The PDK used here is IHP SG13G2 with a modified .lib file: the timing, capacitance and power values were changed, while the .lef, .gds and wire RC files are unchanged. All results below are for the modified .lib, and differ from what the original PDK gives.

[config.mk]
export PLATFORM = ihp-sg13g2
export DESIGN_NAME = conv2d_stream
export DESIGN_NICKNAME = d
export VERILOG_FILES = /design/src/rtl/conv2d_stream_pkg.sv /design/src/rtl/conv2d_stream_mac.sv /design/src/rtl/conv2d_stream.sv
export SDC_FILE = /design/constraint.sdc
export NUM_CORES = 2
export LEC_CHECK = 0
export BUFFER_PORTS_ARGS = -buffer_cell sg13g2_buf_4
export CAP_MARGIN = 0
export CORE_ASPECT_RATIO = 0.7
export CORE_MARGIN = 35
export CORE_UTILIZATION = 55
export DETAILED_ROUTE_END_ITERATION = 16
export GPL_ROUTABILITY_DRIVEN = 0
export LIB_FILES = /design/modified/sg13g2_stdcell_typ_1p20V_25C.lib
export PLACE_DENSITY = 0.76
export SYNTH_ARGS = -nofsm -noshare
export SYNTH_HDL_FRONTEND = slang
export SYNTH_SLANG_ARGS = --single-unit
[constraint.sdc]
create_clock -name clk -period 3.6 [get_ports clk]
set_input_delay 0.72 -clock clk [delete_from_list [all_inputs] [get_ports clk]]
set_output_delay 0.72 -clock clk [all_outputs]
set_load 0.05 [all_outputs]
[src/rtl/conv2d_stream_pkg.sv]
// conv2d_stream shared types and helpers.
// Holds the FSM state type, output-size math and saturation.
package conv2d_stream_pkg;

  typedef enum logic [2:0] {
    IDLE,
    LOAD,
    COMPUTE,
    FINAL,
    OUTPUT
  } state_t;

  function automatic int out_dim(
    input int n,
    input int k,
    input int p,
    input int s
  );
    return (n + 2 * p - k) / s + 1;
  endfunction

  function automatic int aw(input int n);
    return (n > 1) ? $clog2(n) : 1;
  endfunction

  function automatic logic signed [63:0] sat(
    input logic signed [63:0] v,
    input int bits
  );
    logic signed [63:0] hi;
    logic signed [63:0] lo;
    hi = (64'sd1 <<< (bits - 1)) - 64'sd1;
    lo = -hi - 64'sd1;
    if (v > hi) return hi;
    if (v < lo) return lo;
    return v;
  endfunction

endpackage

[src/rtl/conv2d_stream_mac.sv]
// conv2d_stream MAC and requantise datapath.
// Define CONV2D_STREAM_RELU_EN to clamp negative results to zero.
module conv2d_stream_mac
  import conv2d_stream_pkg::*;
#(
  parameter int ACTIV_BITS = 8,
  parameter int ACC_BITS   = 24,
  parameter int OUT_SHIFT  = 0
) (
  input  logic                         clk,
  input  logic                         rst_n,
  input  logic                         i_clr,
  input  logic                         i_en,
  input  logic signed [ACTIV_BITS-1:0] i_act,
  input  logic signed [ACTIV_BITS-1:0] i_wt,
  input  logic signed [ACTIV_BITS-1:0] i_bias,
  output logic signed [ACTIV_BITS-1:0] o_res
);

  localparam int PW = 2 * ACTIV_BITS;

  logic signed [PW-1:0]       r_prod;
  logic                       r_pv;
  logic signed [ACC_BITS-1:0] r_acc;
  logic signed [63:0]         w_ext;
  logic signed [ACTIV_BITS-1:0] w_sat;

  // product is registered; accumulate lags it by one cycle
  always_ff @(posedge clk) begin
    if (!rst_n) begin
      r_prod <= '0;
      r_pv   <= 1'b0;
      r_acc  <= '0;
    end else begin
      r_prod <= i_act * i_wt;
      r_pv   <= i_en && !i_clr;
      if (i_clr)
        r_acc <= {{(ACC_BITS-ACTIV_BITS){i_bias[ACTIV_BITS-1]}},
                  i_bias};
      else if (r_pv)
        r_acc <= r_acc + {{(ACC_BITS-PW){r_prod[PW-1]}}, r_prod};
    end
  end

  assign w_ext = {{(64-ACC_BITS){r_acc[ACC_BITS-1]}}, r_acc};
  assign w_sat = ACTIV_BITS'(sat(w_ext >>> OUT_SHIFT, ACTIV_BITS));

`ifdef CONV2D_STREAM_RELU_EN
  assign o_res = w_sat[ACTIV_BITS-1] ? '0 : w_sat;
`else
  assign o_res = w_sat;
`endif

endmodule

[src/rtl/conv2d_stream.sv]
// conv2d_stream: frame-buffered streaming 2D convolution.
// Optional ReLU via CONV2D_STREAM_RELU_EN (see conv2d_stream_mac).
module conv2d_stream
  import conv2d_stream_pkg::*;
#(
  parameter int IN_W        = 40,
  parameter int IN_H        = 1,
  parameter int IN_CH       = 1,
  parameter int KERNEL_SIZE = 3,
  parameter int NUM_FILTERS = 8,
  parameter int PADDING     = 1,
  parameter int STRIDE      = 1,
  parameter int ACTIV_BITS  = 8,
  parameter int ACC_BITS    = 24,
  parameter int OUT_SHIFT   = 0
) (
  input  logic                  clk,
  input  logic                  rst_n,
  input  logic [ACTIV_BITS-1:0] in_data,
  input  logic                  in_valid,
  output logic                  in_ready,
  output logic [ACTIV_BITS-1:0] out_data,
  output logic                  out_valid,
  input  logic                  out_ready,
  output logic                  out_last,
  input  logic                  w_wr_en,
  input  logic [aw(NUM_FILTERS*IN_CH*KERNEL_SIZE*KERNEL_SIZE)-1:0]
                                w_wr_addr,
  input  logic [ACTIV_BITS-1:0] w_wr_data,
  input  logic                  b_wr_en,
  input  logic [aw(NUM_FILTERS)-1:0] b_wr_addr,
  input  logic [ACTIV_BITS-1:0] b_wr_data,
  output logic                  busy
);

  localparam int OUT_W = out_dim(IN_W, KERNEL_SIZE, PADDING, STRIDE);
  localparam int OUT_H = out_dim(IN_H, KERNEL_SIZE, PADDING, STRIDE);
  localparam int TAPS  = IN_CH * KERNEL_SIZE * KERNEL_SIZE;
  localparam int NPIX  = IN_W * IN_H * IN_CH;
  localparam int NW    = NUM_FILTERS * TAPS;
  localparam int WAW   = aw(NW);
  localparam int BAW   = aw(NUM_FILTERS);
  localparam int PAW   = aw(NPIX);
  localparam int KW    = aw(KERNEL_SIZE);
  localparam int CHW   = aw(IN_CH);
  localparam int OWW   = aw(OUT_W);
  localparam int OHW   = aw(OUT_H);

  state_t r_state, w_nstate;

  logic                  r_rdy, r_drain;
  logic                  r_out_valid, r_out_last;
  logic [ACTIV_BITS-1:0] r_out_data;
  logic [PAW-1:0]        r_in_cnt;
  logic [KW-1:0]         r_kx, r_ky;
  logic [CHW-1:0]        r_c;
  logic [BAW-1:0]        r_f, w_nf;
  logic [OWW-1:0]        r_ow;
  logic [OHW-1:0]        r_oh;

  logic [ACTIV_BITS-1:0] r_buf  [NPIX];
  logic [ACTIV_BITS-1:0] r_wt   [NW];
  logic [ACTIV_BITS-1:0] r_bias [NUM_FILTERS];

  logic w_xfer, w_last_in, w_last_tap;
  logic w_last_f, w_last_ow, w_last_oh;
  logic w_acc_out, w_clr, w_en, w_inb;
  int   w_iy, w_ix;
  logic [PAW-1:0]        w_pa;
  logic [WAW-1:0]        w_wa;
  logic [ACTIV_BITS-1:0] w_act, w_wt, w_bias, w_res;

  assign w_xfer     = in_valid && r_rdy;
  assign w_last_in  = r_in_cnt == PAW'(NPIX - 1);
  assign w_last_tap = (r_kx == KW'(KERNEL_SIZE - 1)) &&
                      (r_ky == KW'(KERNEL_SIZE - 1)) &&
                      (r_c == CHW'(IN_CH - 1));
  assign w_last_f   = r_f == BAW'(NUM_FILTERS - 1);
  assign w_last_ow  = r_ow == OWW'(OUT_W - 1);
  assign w_last_oh  = r_oh == OHW'(OUT_H - 1);
  assign w_acc_out  = (r_state == OUTPUT) && out_ready;
  assign w_clr      = (w_nstate == COMPUTE) && (r_state != COMPUTE);
  assign w_en       = (r_state == COMPUTE) && !r_drain;

  // bias is fetched for the filter the coming COMPUTE will produce
  always_comb begin
    w_nf = r_f;
    if (r_state == OUTPUT)
      w_nf = w_last_f ? '0 : r_f + BAW'(1);
  end

  always_comb begin
    w_iy  = int'(r_oh) * STRIDE + int'(r_ky) - PADDING;
    w_ix  = int'(r_ow) * STRIDE + int'(r_kx) - PADDING;
    w_inb = (w_iy >= 0) && (w_iy < IN_H) &&
            (w_ix >= 0) && (w_ix < IN_W);
    w_pa  = '0;
    if (w_inb)
      w_pa = PAW'((w_iy * IN_W + w_ix) * IN_CH + int'(r_c));
    w_act = w_inb ? r_buf[w_pa] : '0;
    w_wa  = WAW'(((int'(r_f) * IN_CH + int'(r_c)) * KERNEL_SIZE
                 + int'(r_ky)) * KERNEL_SIZE + int'(r_kx));
  end

  assign w_wt   = r_wt[w_wa];
  assign w_bias = r_bias[w_nf];

  always_comb begin
    w_nstate = r_state;
    unique case (r_state)
      IDLE:    if (w_xfer) w_nstate = w_last_in ? COMPUTE : LOAD;
      LOAD:    if (w_xfer && w_last_in) w_nstate = COMPUTE;
      COMPUTE: if (r_drain) w_nstate = FINAL;
      FINAL:   w_nstate = OUTPUT;
      OUTPUT:  if (out_ready) w_nstate = r_out_last ? IDLE : COMPUTE;
      default: w_nstate = IDLE;
    endcase
  end

  always_ff @(posedge clk) begin
    if (!rst_n) begin
      r_state <= IDLE;
      r_rdy   <= 1'b0;
    end else begin
      r_state <= w_nstate;
      r_rdy   <= (w_nstate == IDLE) || (w_nstate == LOAD);
    end
  end

  always_ff @(posedge clk) begin
    if (!rst_n) begin
      r_in_cnt    <= '0;
      r_kx        <= '0;
      r_ky        <= '0;
      r_c         <= '0;
      r_drain     <= 1'b0;
      r_f         <= '0;
      r_ow        <= '0;
      r_oh        <= '0;
      r_out_data  <= '0;
      r_out_valid <= 1'b0;
      r_out_last  <= 1'b0;
      for (int i = 0; i < NPIX; i++) r_buf[i] <= '0;
      for (int i = 0; i < NW; i++) r_wt[i] <= '0;
      for (int i = 0; i < NUM_FILTERS; i++) r_bias[i] <= '0;
    end else begin
      if (w_xfer) begin
        r_buf[r_in_cnt] <= in_data;
        r_in_cnt <= w_last_in ? '0 : r_in_cnt + PAW'(1);
      end
      if (w_wr_en && (r_state == IDLE) && (int'(w_wr_addr) < NW))
        r_wt[w_wr_addr] <= w_wr_data;
      if (b_wr_en && (r_state == IDLE) &&
          (int'(b_wr_addr) < NUM_FILTERS))
        r_bias[b_wr_addr] <= b_wr_data;
      if (w_clr) begin
        r_kx    <= '0;
        r_ky    <= '0;
        r_c     <= '0;
        r_drain <= 1'b0;
      end else if (w_en) begin
        if (w_last_tap) r_drain <= 1'b1;
        if (r_kx != KW'(KERNEL_SIZE - 1)) begin
          r_kx <= r_kx + KW'(1);
        end else begin
          r_kx <= '0;
          if (r_ky != KW'(KERNEL_SIZE - 1)) begin
            r_ky <= r_ky + KW'(1);
          end else begin
            r_ky <= '0;
            r_c  <= (r_c == CHW'(IN_CH - 1)) ? '0 : r_c + CHW'(1);
          end
        end
      end
      if (r_state == FINAL) begin
        r_out_data  <= w_res;
        r_out_valid <= 1'b1;
        r_out_last  <= w_last_f && w_last_ow && w_last_oh;
      end else if (w_acc_out) begin
        r_out_valid <= 1'b0;
        r_out_last  <= 1'b0;
        r_f         <= w_nf;
        if (w_last_f) begin
          r_ow <= w_last_ow ? '0 : r_ow + OWW'(1);
          if (w_last_ow)
            r_oh <= w_last_oh ? '0 : r_oh + OHW'(1);
        end
      end
    end
  end

  conv2d_stream_mac #(
    .ACTIV_BITS(ACTIV_BITS),
    .ACC_BITS  (ACC_BITS),
    .OUT_SHIFT (OUT_SHIFT)
  ) u_mac (
    .clk   (clk),
    .rst_n (rst_n),
    .i_clr (w_clr),
    .i_en  (w_en),
    .i_act (w_act),
    .i_wt  (w_wt),
    .i_bias(w_bias),
    .o_res (w_res)
  );

  assign in_ready  = r_rdy;
  assign out_data  = r_out_data;
  assign out_valid = r_out_valid;
  assign out_last  = r_out_last;
  assign busy      = r_state != IDLE;

endmodule

[ihp-sg13g2_excerpts/config.mk]
# From ihp-sg13g2/config.mk (excerpt)
# A value set with ?= is a default, which the design's own settings replace.
export DONT_USE_CELLS += \
sg13g2_lgcp_1 \
sg13g2_sighold \
sg13g2_slgcp_1 \
sg13g2_dfrbp_2
export IO_PLACER_V ?= Metal2
export IO_PLACER_H ?= Metal3
export CORE_MARGIN ?= 17.5
export PLACE_DENSITY ?= 0.65
export MIN_ROUTING_LAYER    ?= Metal2
export MAX_ROUTING_LAYER    ?= Metal5
[ihp-sg13g2_excerpts/tech.lef]
# From ihp-sg13g2/lef/sg13g2_tech.lef (excerpt)
LAYER Metal2
  TYPE ROUTING ;
  DIRECTION VERTICAL ;
  PITCH 0.48 ;
  WIDTH 0.20 ;
END Metal2
LAYER Metal3
  TYPE ROUTING ;
  DIRECTION HORIZONTAL ;
  PITCH 0.42 ;
  WIDTH 0.20 ;
END Metal3
LAYER Metal4
  TYPE ROUTING ;
  DIRECTION VERTICAL ;
  PITCH 0.48 ;
  WIDTH 0.20 ;
END Metal4
LAYER Metal5
  TYPE ROUTING ;
  DIRECTION HORIZONTAL ;
  PITCH 0.42 ;
  WIDTH 0.20 ;
END Metal5
# From ihp-sg13g2/lef/sg13g2_stdcell.lef (excerpt)
SITE CoreSite
  CLASS CORE ;
  SIZE 0.48 BY 3.78 ;
END CoreSite
[ihp-sg13g2_excerpts/setRC.tcl]
# From ihp-sg13g2/setRC.tcl (excerpt)
# kohm/um and pF/um, for estimates until the routed wires are extracted.
set_layer_rc -layer Metal2 -resistance 2.53519E-03 -capacitance 1.69121E-04
set_layer_rc -layer Metal3 -resistance 1.54329E-03 -capacitance 1.82832E-04
set_layer_rc -layer Metal4 -resistance 6.31424E-04 -capacitance 1.66454E-04
set_layer_rc -layer Metal5 -resistance 6.84051E-04 -capacitance 8.57431E-05
set_wire_rc -signal -resistance 2.07259E-03 -capacitance 1.73072E-04
set_wire_rc -clock -resistance 2.48603E-03 -capacitance 1.44812E-04
[ihp-sg13g2_excerpts/modified/cells.lib]
/* modified .lib: these are not the original PDK's values */
/* Excerpt of the modified library that the flow read. It holds, for a selection of cell families,
   the type with the most total area after synthesis. Some cells of the worst setup path after
   layout are included. Some of that path's arcs have their delay table, with only the index points
   near the path's slews and loads. Where several tables fit an arc's edges, the slowest sets its
   delay; tables that set no delay on this path are left out. Further tables are examples, with
   their first few index points only. Other cells, attributes and tables are omitted. */
/* /design/modified/sg13g2_stdcell_typ_1p20V_25C.lib (modified) */
library (sg13g2_stdcell_typ_1p20V_25C) {
  delay_model : table_lookup;
  capacitive_load_unit (1,pf);
  leakage_power_unit : "1pW";
  time_unit : "1ns";
  voltage_unit : "1V";
  input_threshold_pct_fall : 50;
  input_threshold_pct_rise : 50;
  nom_voltage : 1.2;
  output_threshold_pct_fall : 50;
  output_threshold_pct_rise : 50;
  slew_lower_threshold_pct_fall : 20;
  slew_lower_threshold_pct_rise : 20;
  slew_upper_threshold_pct_fall : 80;
  slew_upper_threshold_pct_rise : 80;
  power_lut_template (POWER_7x7ds1) {
    variable_1 : input_transition_time;
    variable_2 : total_output_net_capacitance;
  }
  lu_table_template (TIMING_DELAY_7x7ds1) {
    variable_1 : input_net_transition;
    variable_2 : total_output_net_capacitance;
  }
  power_lut_template (passive_POWER_7x1ds1) {
    variable_1 : input_transition_time;
  }
  cell (sg13g2_a21oi_1) {
    area : 9.072;
    cell_leakage_power : 64.1071;
    pin (Y) {
      direction : "output";
      function : "!((A1*A2)+B1)";
      max_capacitance : 0.3;
    }
    pin (A1) {
      direction : "input";
      capacitance : 0.00310434;
    }
    pin (A2) {
      direction : "input";
      capacitance : 0.00314097;
    }
    pin (B1) {
      direction : "input";
      capacitance : 0.00296464;
    }
  }
  cell (sg13g2_a22oi_1) {
    area : 10.8486;
    pin (Y) {
      direction : "output";
      function : "!((A1*A2)+(B1*B2))";
      max_capacitance : 0.3;
      timing () {
        related_pin : "B1";
        timing_sense : negative_unate;
        timing_type : combinational;
        when : "(A1 * !A2)";
        cell_rise (TIMING_DELAY_7x7ds1) {
          index_1 ("0.0966, 0.174");
          index_2 ("0.001, 0.0234");
          values ( \
            "0.0455487, 0.117118", \
            "0.0563956, 0.13501" \
          );
        }
      }
    }
    pin (A1) {
      direction : "input";
      capacitance : 0.00319672;
    }
    pin (A2) {
      direction : "input";
      capacitance : 0.00318856;
    }
    pin (B1) {
      direction : "input";
      capacitance : 0.00312901;
    }
    pin (B2) {
      direction : "input";
      capacitance : 0.00310585;
    }
  }
  cell (sg13g2_and2_1) {
    area : 9.072;
    cell_leakage_power : 115.592;
    pin (X) {
      direction : "output";
      function : "(A*B)";
      max_capacitance : 0.3;
      timing () {
        related_pin : "A";
        timing_sense : positive_unate;
        timing_type : combinational;
        cell_rise (TIMING_DELAY_7x7ds1) {
          index_1 ("0.0186, 0.0966, 0.174");
          index_2 ("0.001, 0.0234");
          values ( \
            "0.0483972, 0.0986099", \
            "0.0718957, 0.122819", \
            "0.087316, 0.138842" \
          );
        }
      }
    }
    pin (A) {
      direction : "input";
      capacitance : 0.00264426;
    }
    pin (B) {
      direction : "input";
      capacitance : 0.00263756;
    }
  }
  cell (sg13g2_buf_1) {
    area : 7.2576;
    cell_leakage_power : 75.0156;
    pin (X) {
      direction : "output";
      function : "A";
      max_capacitance : 0.3;
      timing () {
        related_pin : "A";
        timing_sense : positive_unate;
        timing_type : combinational;
        cell_rise (TIMING_DELAY_7x7ds1) {
          index_1 ("0.0186, 0.0966");
          index_2 ("0.001, 0.0234, 0.039, 0.0648, 0.108, 0.18");
          values ( \
            "0.0422458, 0.0980178, 0.135057, 0.196196, 0.298324, 0.468535", \
            "0.0705282, 0.126844, 0.163944, 0.224986, 0.32727, 0.4974" \
          );
        }
      }
    }
    pin (A) {
      direction : "input";
      capacitance : 0.00172018;
    }
  }
  cell (sg13g2_dfrbpq_1) {
    area : 48.9888;
    cell_leakage_power : 347.151;
    pin (Q) {
      direction : "output";
      function : "IQ";
      max_capacitance : 0.3;
      timing () {
        related_pin : "CLK";
        timing_sense : non_unate;
        timing_type : rising_edge;
        cell_rise (TIMING_DELAY_7x7ds1) {
          index_1 ("0.0186, 0.0966");
          index_2 ("0.001, 0.0234, 0.039");
          values ( \
            "0.135991, 0.192754, 0.230439", \
            "0.168678, 0.225941, 0.263727" \
          );
        }
      }
    }
    pin (CLK) {
      direction : "input";
      capacitance : 0.00204956;
      internal_power () {
        rise_power (passive_POWER_7x1ds1) {
          index_1 ("0.0186, 0.0966, 0.174");
          values ( \
            "0.00806416, 0.00778216, 0.00780144" \
          );
        }
      }
    }
    pin (D) {
      direction : "input";
      capacitance : 0.00105052;
    }
    pin (RESET_B) {
      direction : "input";
      capacitance : 0.00376413;
    }
    ff (IQ,IQN) {
      clear : "RESET_B'";
      clocked_on : "CLK";
      next_state : "D";
    }
  }
  cell (sg13g2_inv_1) {
    area : 5.4432;
    cell_leakage_power : 28.9815;
    pin (Y) {
      direction : "output";
      function : "!(A)";
      max_capacitance : 0.3;
      timing () {
        related_pin : "A";
        timing_sense : negative_unate;
        timing_type : combinational;
        cell_rise (TIMING_DELAY_7x7ds1) {
          index_1 ("0.0186, 0.0966");
          index_2 ("0.001, 0.0234");
          values ( \
            "0.0183026, 0.0755582", \
            "0.0354517, 0.113367" \
          );
        }
      }
    }
    pin (A) {
      direction : "input";
      capacitance : 0.00226529;
    }
  }
  cell (sg13g2_mux2_1) {
    area : 18.144;
    pin (X) {
      direction : "output";
      function : "(!S*A0)+(S*A1)";
      max_capacitance : 0.3;
      timing () {
        related_pin : "S";
        timing_sense : negative_unate;
        timing_type : combinational;
        when : "(A0 * !A1)";
        cell_fall (TIMING_DELAY_7x7ds1) {
          index_1 ("0.174, 0.3294");
          index_2 ("0.001, 0.0234, 0.039");
          values ( \
            "0.137219, 0.183999, 0.209841", \
            "0.158885, 0.205732, 0.231503" \
          );
        }
      }
    }
    pin (A0) {
      direction : "input";
      capacitance : 0.00266933;
    }
    pin (A1) {
      direction : "input";
      capacitance : 0.00276923;
    }
    pin (S) {
      direction : "input";
      capacitance : 0.0048483;
    }
  }
  cell (sg13g2_mux4_1) {
    area : 38.1024;
    cell_leakage_power : 427.777;
    pin (X) {
      direction : "output";
      function : "(A0*(!S0*!S1))+(A1*(S0*!S1))+(A2*(!S0*S1))+(A3*(S0*S1))";
      max_capacitance : 0.3;
    }
    pin (A0) {
      direction : "input";
      capacitance : 0.0026711;
    }
    pin (A1) {
      direction : "input";
      capacitance : 0.00264935;
    }
    pin (A2) {
      direction : "input";
      capacitance : 0.00266981;
    }
    pin (A3) {
      direction : "input";
      capacitance : 0.0027291;
    }
    pin (S0) {
      direction : "input";
      capacitance : 0.00791883;
    }
    pin (S1) {
      direction : "input";
      capacitance : 0.00481733;
    }
  }
  cell (sg13g2_nand2_1) {
    area : 7.2576;
    cell_leakage_power : 52.8096;
    pin (Y) {
      direction : "output";
      function : "!(A*B)";
      max_capacitance : 0.3;
      internal_power () {
        related_pin : "B";
        rise_power (POWER_7x7ds1) {
          index_1 ("0.0186, 0.0966, 0.174");
          index_2 ("0.001, 0.0234, 0.039");
          values ( \
            "0.00120843, 0.00129983, 0.00128454", \
            "0.00111393, 0.0012155, 0.00121872", \
            "0.001186, 0.0011773, 0.00120029" \
          );
        }
      }
    }
    pin (A) {
      direction : "input";
      capacitance : 0.00279935;
    }
    pin (B) {
      direction : "input";
      capacitance : 0.00288878;
    }
  }
  cell (sg13g2_nand4_1) {
    area : 10.8864;
    pin (Y) {
      direction : "output";
      function : "!(A*B*C*D)";
      max_capacitance : 0.3;
      timing () {
        related_pin : "C";
        timing_sense : negative_unate;
        timing_type : combinational;
        cell_fall (TIMING_DELAY_7x7ds1) {
          index_1 ("0.0966, 0.174");
          index_2 ("0.001, 0.0234");
          values ( \
            "0.0597588, 0.163648", \
            "0.0699749, 0.178507" \
          );
        }
      }
    }
    pin (A) {
      direction : "input";
      capacitance : 0.0027849;
    }
    pin (B) {
      direction : "input";
      capacitance : 0.00292003;
    }
    pin (C) {
      direction : "input";
      capacitance : 0.0029382;
    }
    pin (D) {
      direction : "input";
      capacitance : 0.00290936;
    }
  }
  cell (sg13g2_nor2_1) {
    area : 7.2576;
    cell_leakage_power : 80.4358;
    pin (Y) {
      direction : "output";
      function : "!(A+B)";
      max_capacitance : 0.3;
      timing () {
        related_pin : "B";
        timing_sense : negative_unate;
        timing_type : combinational;
        cell_fall (TIMING_DELAY_7x7ds1) {
          index_1 ("0.0186, 0.0966");
          index_2 ("0.001, 0.0234");
          values ( \
            "0.0111887, 0.0376077", \
            "0.0220302, 0.0610883" \
          );
        }
      }
    }
    pin (A) {
      direction : "input";
      capacitance : 0.0031319;
    }
    pin (B) {
      direction : "input";
      capacitance : 0.00300663;
    }
  }
  cell (sg13g2_o21ai_1) {
    area : 9.072;
    cell_leakage_power : 115.242;
    pin (Y) {
      direction : "output";
      function : "!((A1+A2)*B1)";
      max_capacitance : 0.3;
      timing () {
        related_pin : "A2";
        timing_sense : negative_unate;
        timing_type : combinational;
        cell_rise (TIMING_DELAY_7x7ds1) {
          index_1 ("0.0186, 0.0966");
          index_2 ("0.001, 0.0234, 0.039");
          values ( \
            "0.03626, 0.134146, 0.200716", \
            "0.0544964, 0.156235, 0.223024" \
          );
        }
      }
      internal_power () {
        related_pin : "B1";
        rise_power (POWER_7x7ds1) {
          index_1 ("0.0186, 0.0966, 0.174");
          index_2 ("0.001, 0.0234");
          values ( \
            "0.00115651, 0.00150723", \
            "0.00105178, 0.00134604", \
            "0.00115304, 0.00124726" \
          );
        }
      }
    }
    pin (A1) {
      direction : "input";
      capacitance : 0.00293325;
    }
    pin (A2) {
      direction : "input";
      capacitance : 0.00290632;
    }
    pin (B1) {
      direction : "input";
      capacitance : 0.00279238;
    }
  }
  cell (sg13g2_or4_1) {
    area : 14.5152;
    cell_leakage_power : 115.421;
    pin (X) {
      direction : "output";
      function : "(A+B+C+D)";
      max_capacitance : 0.3;
      timing () {
        related_pin : "C";
        timing_sense : positive_unate;
        timing_type : combinational;
        cell_fall (TIMING_DELAY_7x7ds1) {
          index_1 ("0.0186, 0.0966, 0.174");
          index_2 ("0.001, 0.0234, 0.039");
          values ( \
            "0.137978, 0.209888, 0.244578", \
            "0.159248, 0.231689, 0.266237", \
            "0.176982, 0.250131, 0.284722" \
          );
        }
      }
    }
    pin (A) {
      direction : "input";
      capacitance : 0.00181149;
    }
    pin (B) {
      direction : "input";
      capacitance : 0.001748;
    }
    pin (C) {
      direction : "input";
      capacitance : 0.00172507;
    }
    pin (D) {
      direction : "input";
      capacitance : 0.0016676;
    }
  }
  cell (sg13g2_tiehi) {
    area : 7.2576;
    cell_leakage_power : 34.259;
    pin (L_HI) {
      direction : "output";
      function : "1";
    }
  }
  cell (sg13g2_xnor2_1) {
    area : 14.5152;
    cell_leakage_power : 95.4358;
    pin (Y) {
      direction : "output";
      function : "!(A^B)";
      max_capacitance : 0.3;
      timing () {
        related_pin : "B";
        timing_sense : positive_unate;
        timing_type : combinational;
        when : "A";
        cell_rise (TIMING_DELAY_7x7ds1) {
          index_1 ("0.0186, 0.0966, 0.174");
          index_2 ("0.001, 0.0234");
          values ( \
            "0.0660297, 0.130849", \
            "0.0973211, 0.163602", \
            "0.118029, 0.185177" \
          );
        }
      }
    }
    pin (A) {
      direction : "input";
      capacitance : 0.00444121;
    }
    pin (B) {
      direction : "input";
      capacitance : 0.00401976;
    }
  }
}
The following results are with the modified .lib, not the original.
Cells and area after synthesis, for the excerpt's cell types
Cells by type: dfrbpq_1 (number 1071, area of all instances 52467.0 um^2); o21ai_1 (number 1156, area of all instances 10487.2 um^2); nand2_1 (number 1063, area of all instances 7714.8 um^2); mux4_1 (number 166, area of all instances 6325.0 um^2); buf_1 (number 689, area of all instances 5000.5 um^2); mux2_1 (number 171, area of all instances 3102.6 um^2); a21oi_1 (number 232, area of all instances 2104.7 um^2); nor2_1 (number 278, area of all instances 2017.6 um^2); xnor2_1 (number 108, area of all instances 1567.6 um^2); inv_1 (number 202, area of all instances 1099.5 um^2); a22oi_1 (number 86, area of all instances 933.0 um^2); and2_1 (number 70, area of all instances 635.0 um^2); nand4_1 (number 32, area of all instances 348.4 um^2); or4_1 (number 16, area of all instances 232.2 um^2); tiehi (number 1, area of all instances 7.3 um^2); other types (20) (number 1357, area of all instances 14379.1 um^2); total (number 6698, area of all instances 108421.7 um^2).

Cell delays on the worst setup path of the routed design
With extracted wires. A load is pins plus wire; the timer also models wire resistance, so a delay can differ from the table's value at that load.

Path type: register to register. Clock arrival at the launching flip-flop: 0.3161 ns.

Arcs: dfrbpq_1 (timing arc CLK->Q, edges rise->rise, wire delay to the input 0.0000 ns, input transition 0.0190 ns, output load 0.0229 pF, arc delay 0.1912 ns); buf_1 (timing arc A->X, edges rise->rise, wire delay to the input 0.0005 ns, input transition 0.0865 ns, output load 0.0379 pF, arc delay 0.1571 ns); nand4_1 (timing arc C->Y, edges rise->fall, wire delay to the input 0.0005 ns, input transition 0.1358 ns, output load 0.0107 pF, arc delay 0.1108 ns); or4_1 (timing arc C->X, edges fall->fall, wire delay to the input 0.0001 ns, input transition 0.0888 ns, output load 0.0224 pF, arc delay 0.2256 ns); buf_1 (timing arc A->X, edges fall->fall, wire delay to the input 0.0005 ns, input transition 0.0910 ns, output load 0.0074 pF, arc delay 0.0845 ns); nand3_1 (timing arc B->Y, edges fall->rise, wire delay to the input 0.0000 ns, input transition 0.0289 ns, output load 0.0295 pF, arc delay 0.0656 ns); buf_1 (timing arc A->X, edges rise->rise, wire delay to the input 0.0006 ns, input transition 0.0788 ns, output load 0.0053 pF, arc delay 0.0748 ns); buf_1 (timing arc A->X, edges rise->rise, wire delay to the input 0.0001 ns, input transition 0.0278 ns, output load 0.0758 pF, arc delay 0.2224 ns); mux2_1 (timing arc S->X, edges rise->fall, wire delay to the input 0.0057 ns, input transition 0.2643 ns, output load 0.0065 pF, arc delay 0.1613 ns); o21ai_1 (timing arc A2->Y, edges fall->rise, wire delay to the input 0.0001 ns, input transition 0.0310 ns, output load 0.0032 pF, arc delay 0.0490 ns); a21oi_1 (timing arc B1->Y, edges rise->fall, wire delay to the input 0.0000 ns, input transition 0.0456 ns, output load 0.0148 pF, arc delay 0.0346 ns); nor4_1 (timing arc C->Y, edges fall->rise, wire delay to the input 0.0006 ns, input transition 0.0529 ns, output load 0.0139 pF, arc delay 0.1335 ns); [... 8 more ...]; xnor2_1 (timing arc A->Y, edges rise->rise, wire delay to the input 0.0001 ns, input transition 0.0951 ns, output load 0.0052 pF, arc delay 0.1126 ns); buf_2 (timing arc A->X, edges rise->rise, wire delay to the input 0.0001 ns, input transition 0.0858 ns, output load 0.0238 pF, arc delay 0.1048 ns); xor2_1 (timing arc B->X, edges rise->rise, wire delay to the input 0.0006 ns, input transition 0.0507 ns, output load 0.0048 pF, arc delay 0.1062 ns); xnor2_1 (timing arc B->Y, edges rise->rise, wire delay to the input 0.0000 ns, input transition 0.0678 ns, output load 0.0071 pF, arc delay 0.1037 ns); nor2_1 (timing arc B->Y, edges rise->fall, wire delay to the input 0.0000 ns, input transition 0.0889 ns, output load 0.0100 pF, arc delay 0.0361 ns); o21ai_1 (timing arc A1->Y, edges fall->rise, wire delay to the input 0.0001 ns, input transition 0.0254 ns, output load 0.0186 pF, arc delay 0.1194 ns); a221oi_1 (timing arc A1->Y, edges rise->fall, wire delay to the input 0.0002 ns, input transition 0.1316 ns, output load 0.0052 pF, arc delay 0.0621 ns); o21ai_1 (timing arc A2->Y, edges fall->rise, wire delay to the input 0.0000 ns, input transition 0.0491 ns, output load 0.0098 pF, arc delay 0.0822 ns); nand3_1 (timing arc B->Y, edges rise->fall, wire delay to the input 0.0001 ns, input transition 0.0803 ns, output load 0.0191 pF, arc delay 0.1075 ns); a22oi_1 (timing arc B1->Y, edges fall->rise, wire delay to the input 0.0003 ns, input transition 0.1014 ns, output load 0.0088 pF, arc delay 0.0714 ns); xnor2_1 (timing arc A->Y, edges rise->rise, wire delay to the input 0.0001 ns, input transition 0.0637 ns, output load 0.0051 pF, arc delay 0.1003 ns); nor2_1 (timing arc B->Y, edges rise->fall, wire delay to the input 0.0000 ns, input transition 0.0769 ns, output load 0.0018 pF, arc delay 0.0206 ns).

Data arrival time: 3.7343 ns. Required time: 3.8268 ns. Setup slack: 0.0925 ns.

The following results are with the modified .lib, not the original.
==> results summary <==
In the routed design, unresolved DRC markers number 0. Across the run, the number of max-cap violations was 0. The number of rows in the core area is 97. The final reports fail on fanout limit.

The compound-cell area share of the yosys netlist is 0.143. The maximum number of buffers from clock root to sink is 4. The average footprint of a synthesized cell is 16.2 µm². The later-pin clock latency in the skew report came out at around 0.33 ns. In the synthesized netlist the dominant register cell turns out to be sg13g2_dfrbpq_1. The switching share of power is 0.183.

The area of all placed cells without fillers came out at 0.125 mm². The total wirelength of the detailed-routed design came out at about 260000 µm. The internal power is 0.0162 W.

The power share of the clock group came out at 0.375. The count of state elements after synthesis is 1071. The count of antenna diodes in the layout is 0. The post-route non-filler standard cell count is approximately 8k. The global-route wire length before repair came out at around 380000 µm. The count of hold-fix buffers inserted at cts is 0. Across all layers, the routed design uses 51.9k vias. Dividing the final minimum period by the clock period gives 0.974. The routed via count divided by cell count is 6.46. The number of max-slew violations in the final report came out at 0.

The fraction of final layout cells with drive strength greater than 1 is 0.0461. Setup violations remaining at the end of the flow were counted as 0. Clock tree synthesis found a total of approximately 1.1k sinks. The max-fanout violation count is 1.

The final critical path time including I/O delays and setup is about 3.5 ns. The starting utilization of the core area is 0.558. The overall die width is 601 µm. The fraction of the yosys area taken by sequential cells came out at 0.484. The critical path launch point type is a register.

The estimated wirelength of the detail-placed design is between 150000 and 200000 µm. The count of buffering cells on the critical path with inverters included is 6. The multiplexer area fraction after synthesis came out at 0.0870.

The final global-route overflow total came out at 0. The count of buffers added on input and output ports is 51. The final antenna-violating net count is 0. In the final timing run, aggregate negative setup slack is 0 ns. During synthesis, Yosys emitted a total of 3 warnings. The measured slew at the worst slew-check pin is 0.654 ns. The total power density per cell area came out at 158 mW/mm². The clock buffer count from CTS is 183. The net count reported at finish is 8068. The number of global-route vias before repair came out at 51.2k. The largest individual stage delay along the critical path comes from the cell sg13g2_or4_1.

By area, the combinational part of the netlist is dominated by simple AND/OR/NAND/NOR gates. In the layout the commonest cells are sg13g2_o21ai_1, sg13g2_tiehi, sg13g2_dfrbpq_1. In this run the static leakage power is 3200 nW. Entering global routing, the biggest net connects 17 pins. The relative area change from synthesis to final layout came out at 15.0%. The initial detailed-routing violation count is 3566. The net switching power figure came out at 0.00361 W. TritonCTS built the clock tree. The floorplan step defined a core boundary enclosing 0.194 mm².

The post-placement cell count is 7796. The initial antenna violation count is 0. The total count of hold-check failures in the final report came to 0. The min-delay analysis places its worst path in the category register to register. The worst setup path is captured at a register. The number of well taps is 0. The H-tree generated during clock tree synthesis spans 5 levels. The post-synthesis instance total is 6698. The netlist uses 35 different library cells. The total standard cell area after synthesis is 0.108 mm². The wire length per cell came out at 31.8 µm. The maximum clock skew at final layout is between 0.01 and 0.015 ns. The clock-pin transition on the worst setup and hold timing paths came out at about 0.020 ns. The maximum resistive drop on vdd came out at ~5800 µV. The required time of the critical path came out at approximately 3.8 ns. The combinational share of power came out at 0.026. The first detailed-routing pass took 5 iterations. CTS placed an instance of sg13g2_buf_16 at the clock tree root.

Leaving out fill and tap cells, the most frequent cell in the layout is sg13g2_o21ai_1. The die area is 0.265 mm². The maximum frequency from static timing analysis came out at around 0.29 GHz. The combined global-route utilization of all metal layers came out at 0.119. The simple-gate area share of the yosys netlist is 0.184. The total power of the final layout is 0.0198 W. The critical path is of the register to register type. The critical-path maximum fanout is 8.

The sequential share of power is 0.599. The remaining max-slew budget at the tightest pin came out at 0.739. In this run the count of I/O pins placed on the die edge is 52. The cell family contributing the most delay on the critical path is simple AND/OR/NAND/NOR gates.

The signal arrival time at the worst endpoint came out at 3.73 ns. The flow ran to the end, but the final reports show violations. The largest incremental delay on the critical path came out at 0.23 ns. The die is 441 µm tall.

In this run the cell area measured after placement is between 0.1 and 0.15 mm². The post-synthesis share of cell area spent on xor and xnor gates is 0.0201.
==> power groups by stage <==
stage	Clock [W]	Combinational (W)	Sequential [W]
floorplan	0	0.000287	0.0119
global placement	0	0.000466	0.0119
detailed placement	0	0.000470	0.0119
CTS	0.00742	0.000474	0.0118
global route	0.00784	0.000571	0.0118
finish	0.00742	0.000513	0.0118
==> cells in the mapped netlist, types with 13 or more instances <==
| master | number | area share |
|---|---|---|
| sg13g2_a21o_1 | 60 | 0.0070 |
| sg13g2_a21oi_1 | 232 | 0.019 |
| sg13g2_a221oi_1 | 85 | 0.011 |
| sg13g2_a22oi_1 | 86 | 0.0086 |
| sg13g2_and2_1 | 70 | 0.0059 |
| sg13g2_and3_1 | 15 | 0.0018 |
| sg13g2_buf_1 | 689 | 0.046 |
| sg13g2_buf_2 | 85 | 0.0071 |
| sg13g2_buf_4 | 84 | 0.011 |
| sg13g2_buf_8 | 32 | 0.0070 |
| sg13g2_dfrbpq_1 | 1071 | 0.48 |
| sg13g2_inv_1 | 202 | 0.010 |
| sg13g2_mux2_1 | 171 | 0.029 |
| sg13g2_mux4_1 | 166 | 0.058 |
| sg13g2_nand2_1 | 1063 | 0.071 |
| sg13g2_nand2b_1 | 86 | 0.0072 |
| sg13g2_nand3_1 | 663 | 0.055 |
| sg13g2_nand3b_1 | 13 | 0.0015 |
| sg13g2_nand4_1 | 32 | 0.0032 |
| sg13g2_nor2_1 | 278 | 0.019 |
| sg13g2_nor2b_1 | 38 | 0.0032 |
| sg13g2_nor3_1 | 74 | 0.0062 |
| sg13g2_nor4_1 | 34 | 0.0034 |
| sg13g2_o21ai_1 | 1156 | 0.097 |
| sg13g2_or2_1 | 23 | 0.0019 |
| sg13g2_or4_1 | 16 | 0.0021 |
| sg13g2_xnor2_1 | 108 | 0.014 |
| sg13g2_xor2_1 | 42 | 0.0056 |
==> routing by layer <==
metal,GRT usage,wire length [µm],up-vias
Metal1,-,-,25518
Metal2,0.243,110000,23896
Metal3,0.222,128000,2238
Metal4,0.00393,13200,219
Metal5,0.00560,4290,-
==> kinds of logic (layout without fill, tap and decap cells) <==
logic type,count (synthesis),after routing
buf+inv,1095,1360
mux,337,337
compound gates,1620,1620
xor+xnor,150,150
simple gates,2424,2424
other cells,1,1071
flops,1071,1071
==> registers in the layout, summed over array words and instances (netlist names), 3 cells and up <==
signal,flops
out_data,8
r_bias,64
r_buf,356
r_f,3
r_in_cnt,6
r_ow,6
r_state,3
r_wt,576
u_mac.r_acc,24
u_mac.r_prod,16
==> repair_timing <==
action                                  4_1_cts  5_1_grt
setup buffers                                 2       45
resized for setup                             1       53
endpoints found under the setup margin        4        7
pin swaps                                     3       28
==> worst reg2reg max path: cells and delay by family (launching register included) <==
kind                      cells  stage delay [ns]
DFF                           1             0.19
xor gates and xnor gates      7             0.80
and+or+nand+nor               9             0.96
buffers and inverters         6             0.75
muxes                         1             0.17
AOI/OAI and AO/OA             8             0.54
==> worst paths after layout <==
path | from | end | slack, ns | cells after the start
max | r_ow[3] | u_mac.r_prod[14] | 0.09 | 31
min | r_wt[21][7] | r_wt[21][7] | 0.22 | 2
max reg2reg | r_ow[3] | u_mac.r_prod[14] | 0.09 | 31
min reg2reg | r_wt[21][7] | r_wt[21][7] | 0.22 | 2
==> per-stage QoR <==
step            util  worst slack, ns  hold WS [ns]
2_1_floorplan      -            0.688         0.202
3_3_place_gp   0.594         -0.00968         0.209
3_5_place_dp   0.594          -0.0330         0.212
4_1_cts        0.639         -0.00631         0.217
5_1_grt        0.641          -0.0505         0.222
6_report       0.641           0.0925         0.216
==> final cells by class <==
type	count	area (µm²)
Clock buffer	189	8570
Clock inverter	1	5.44
Fill cell	9371	69700
Inverter	205	1120
Multi-Input combinational cell	4531	47100
Sequential cell	1071	52500
Tie cell	1071	7770
Timing Repair Buffer	965	7650
No activity file was read; power rests on OpenSTA's default activity.
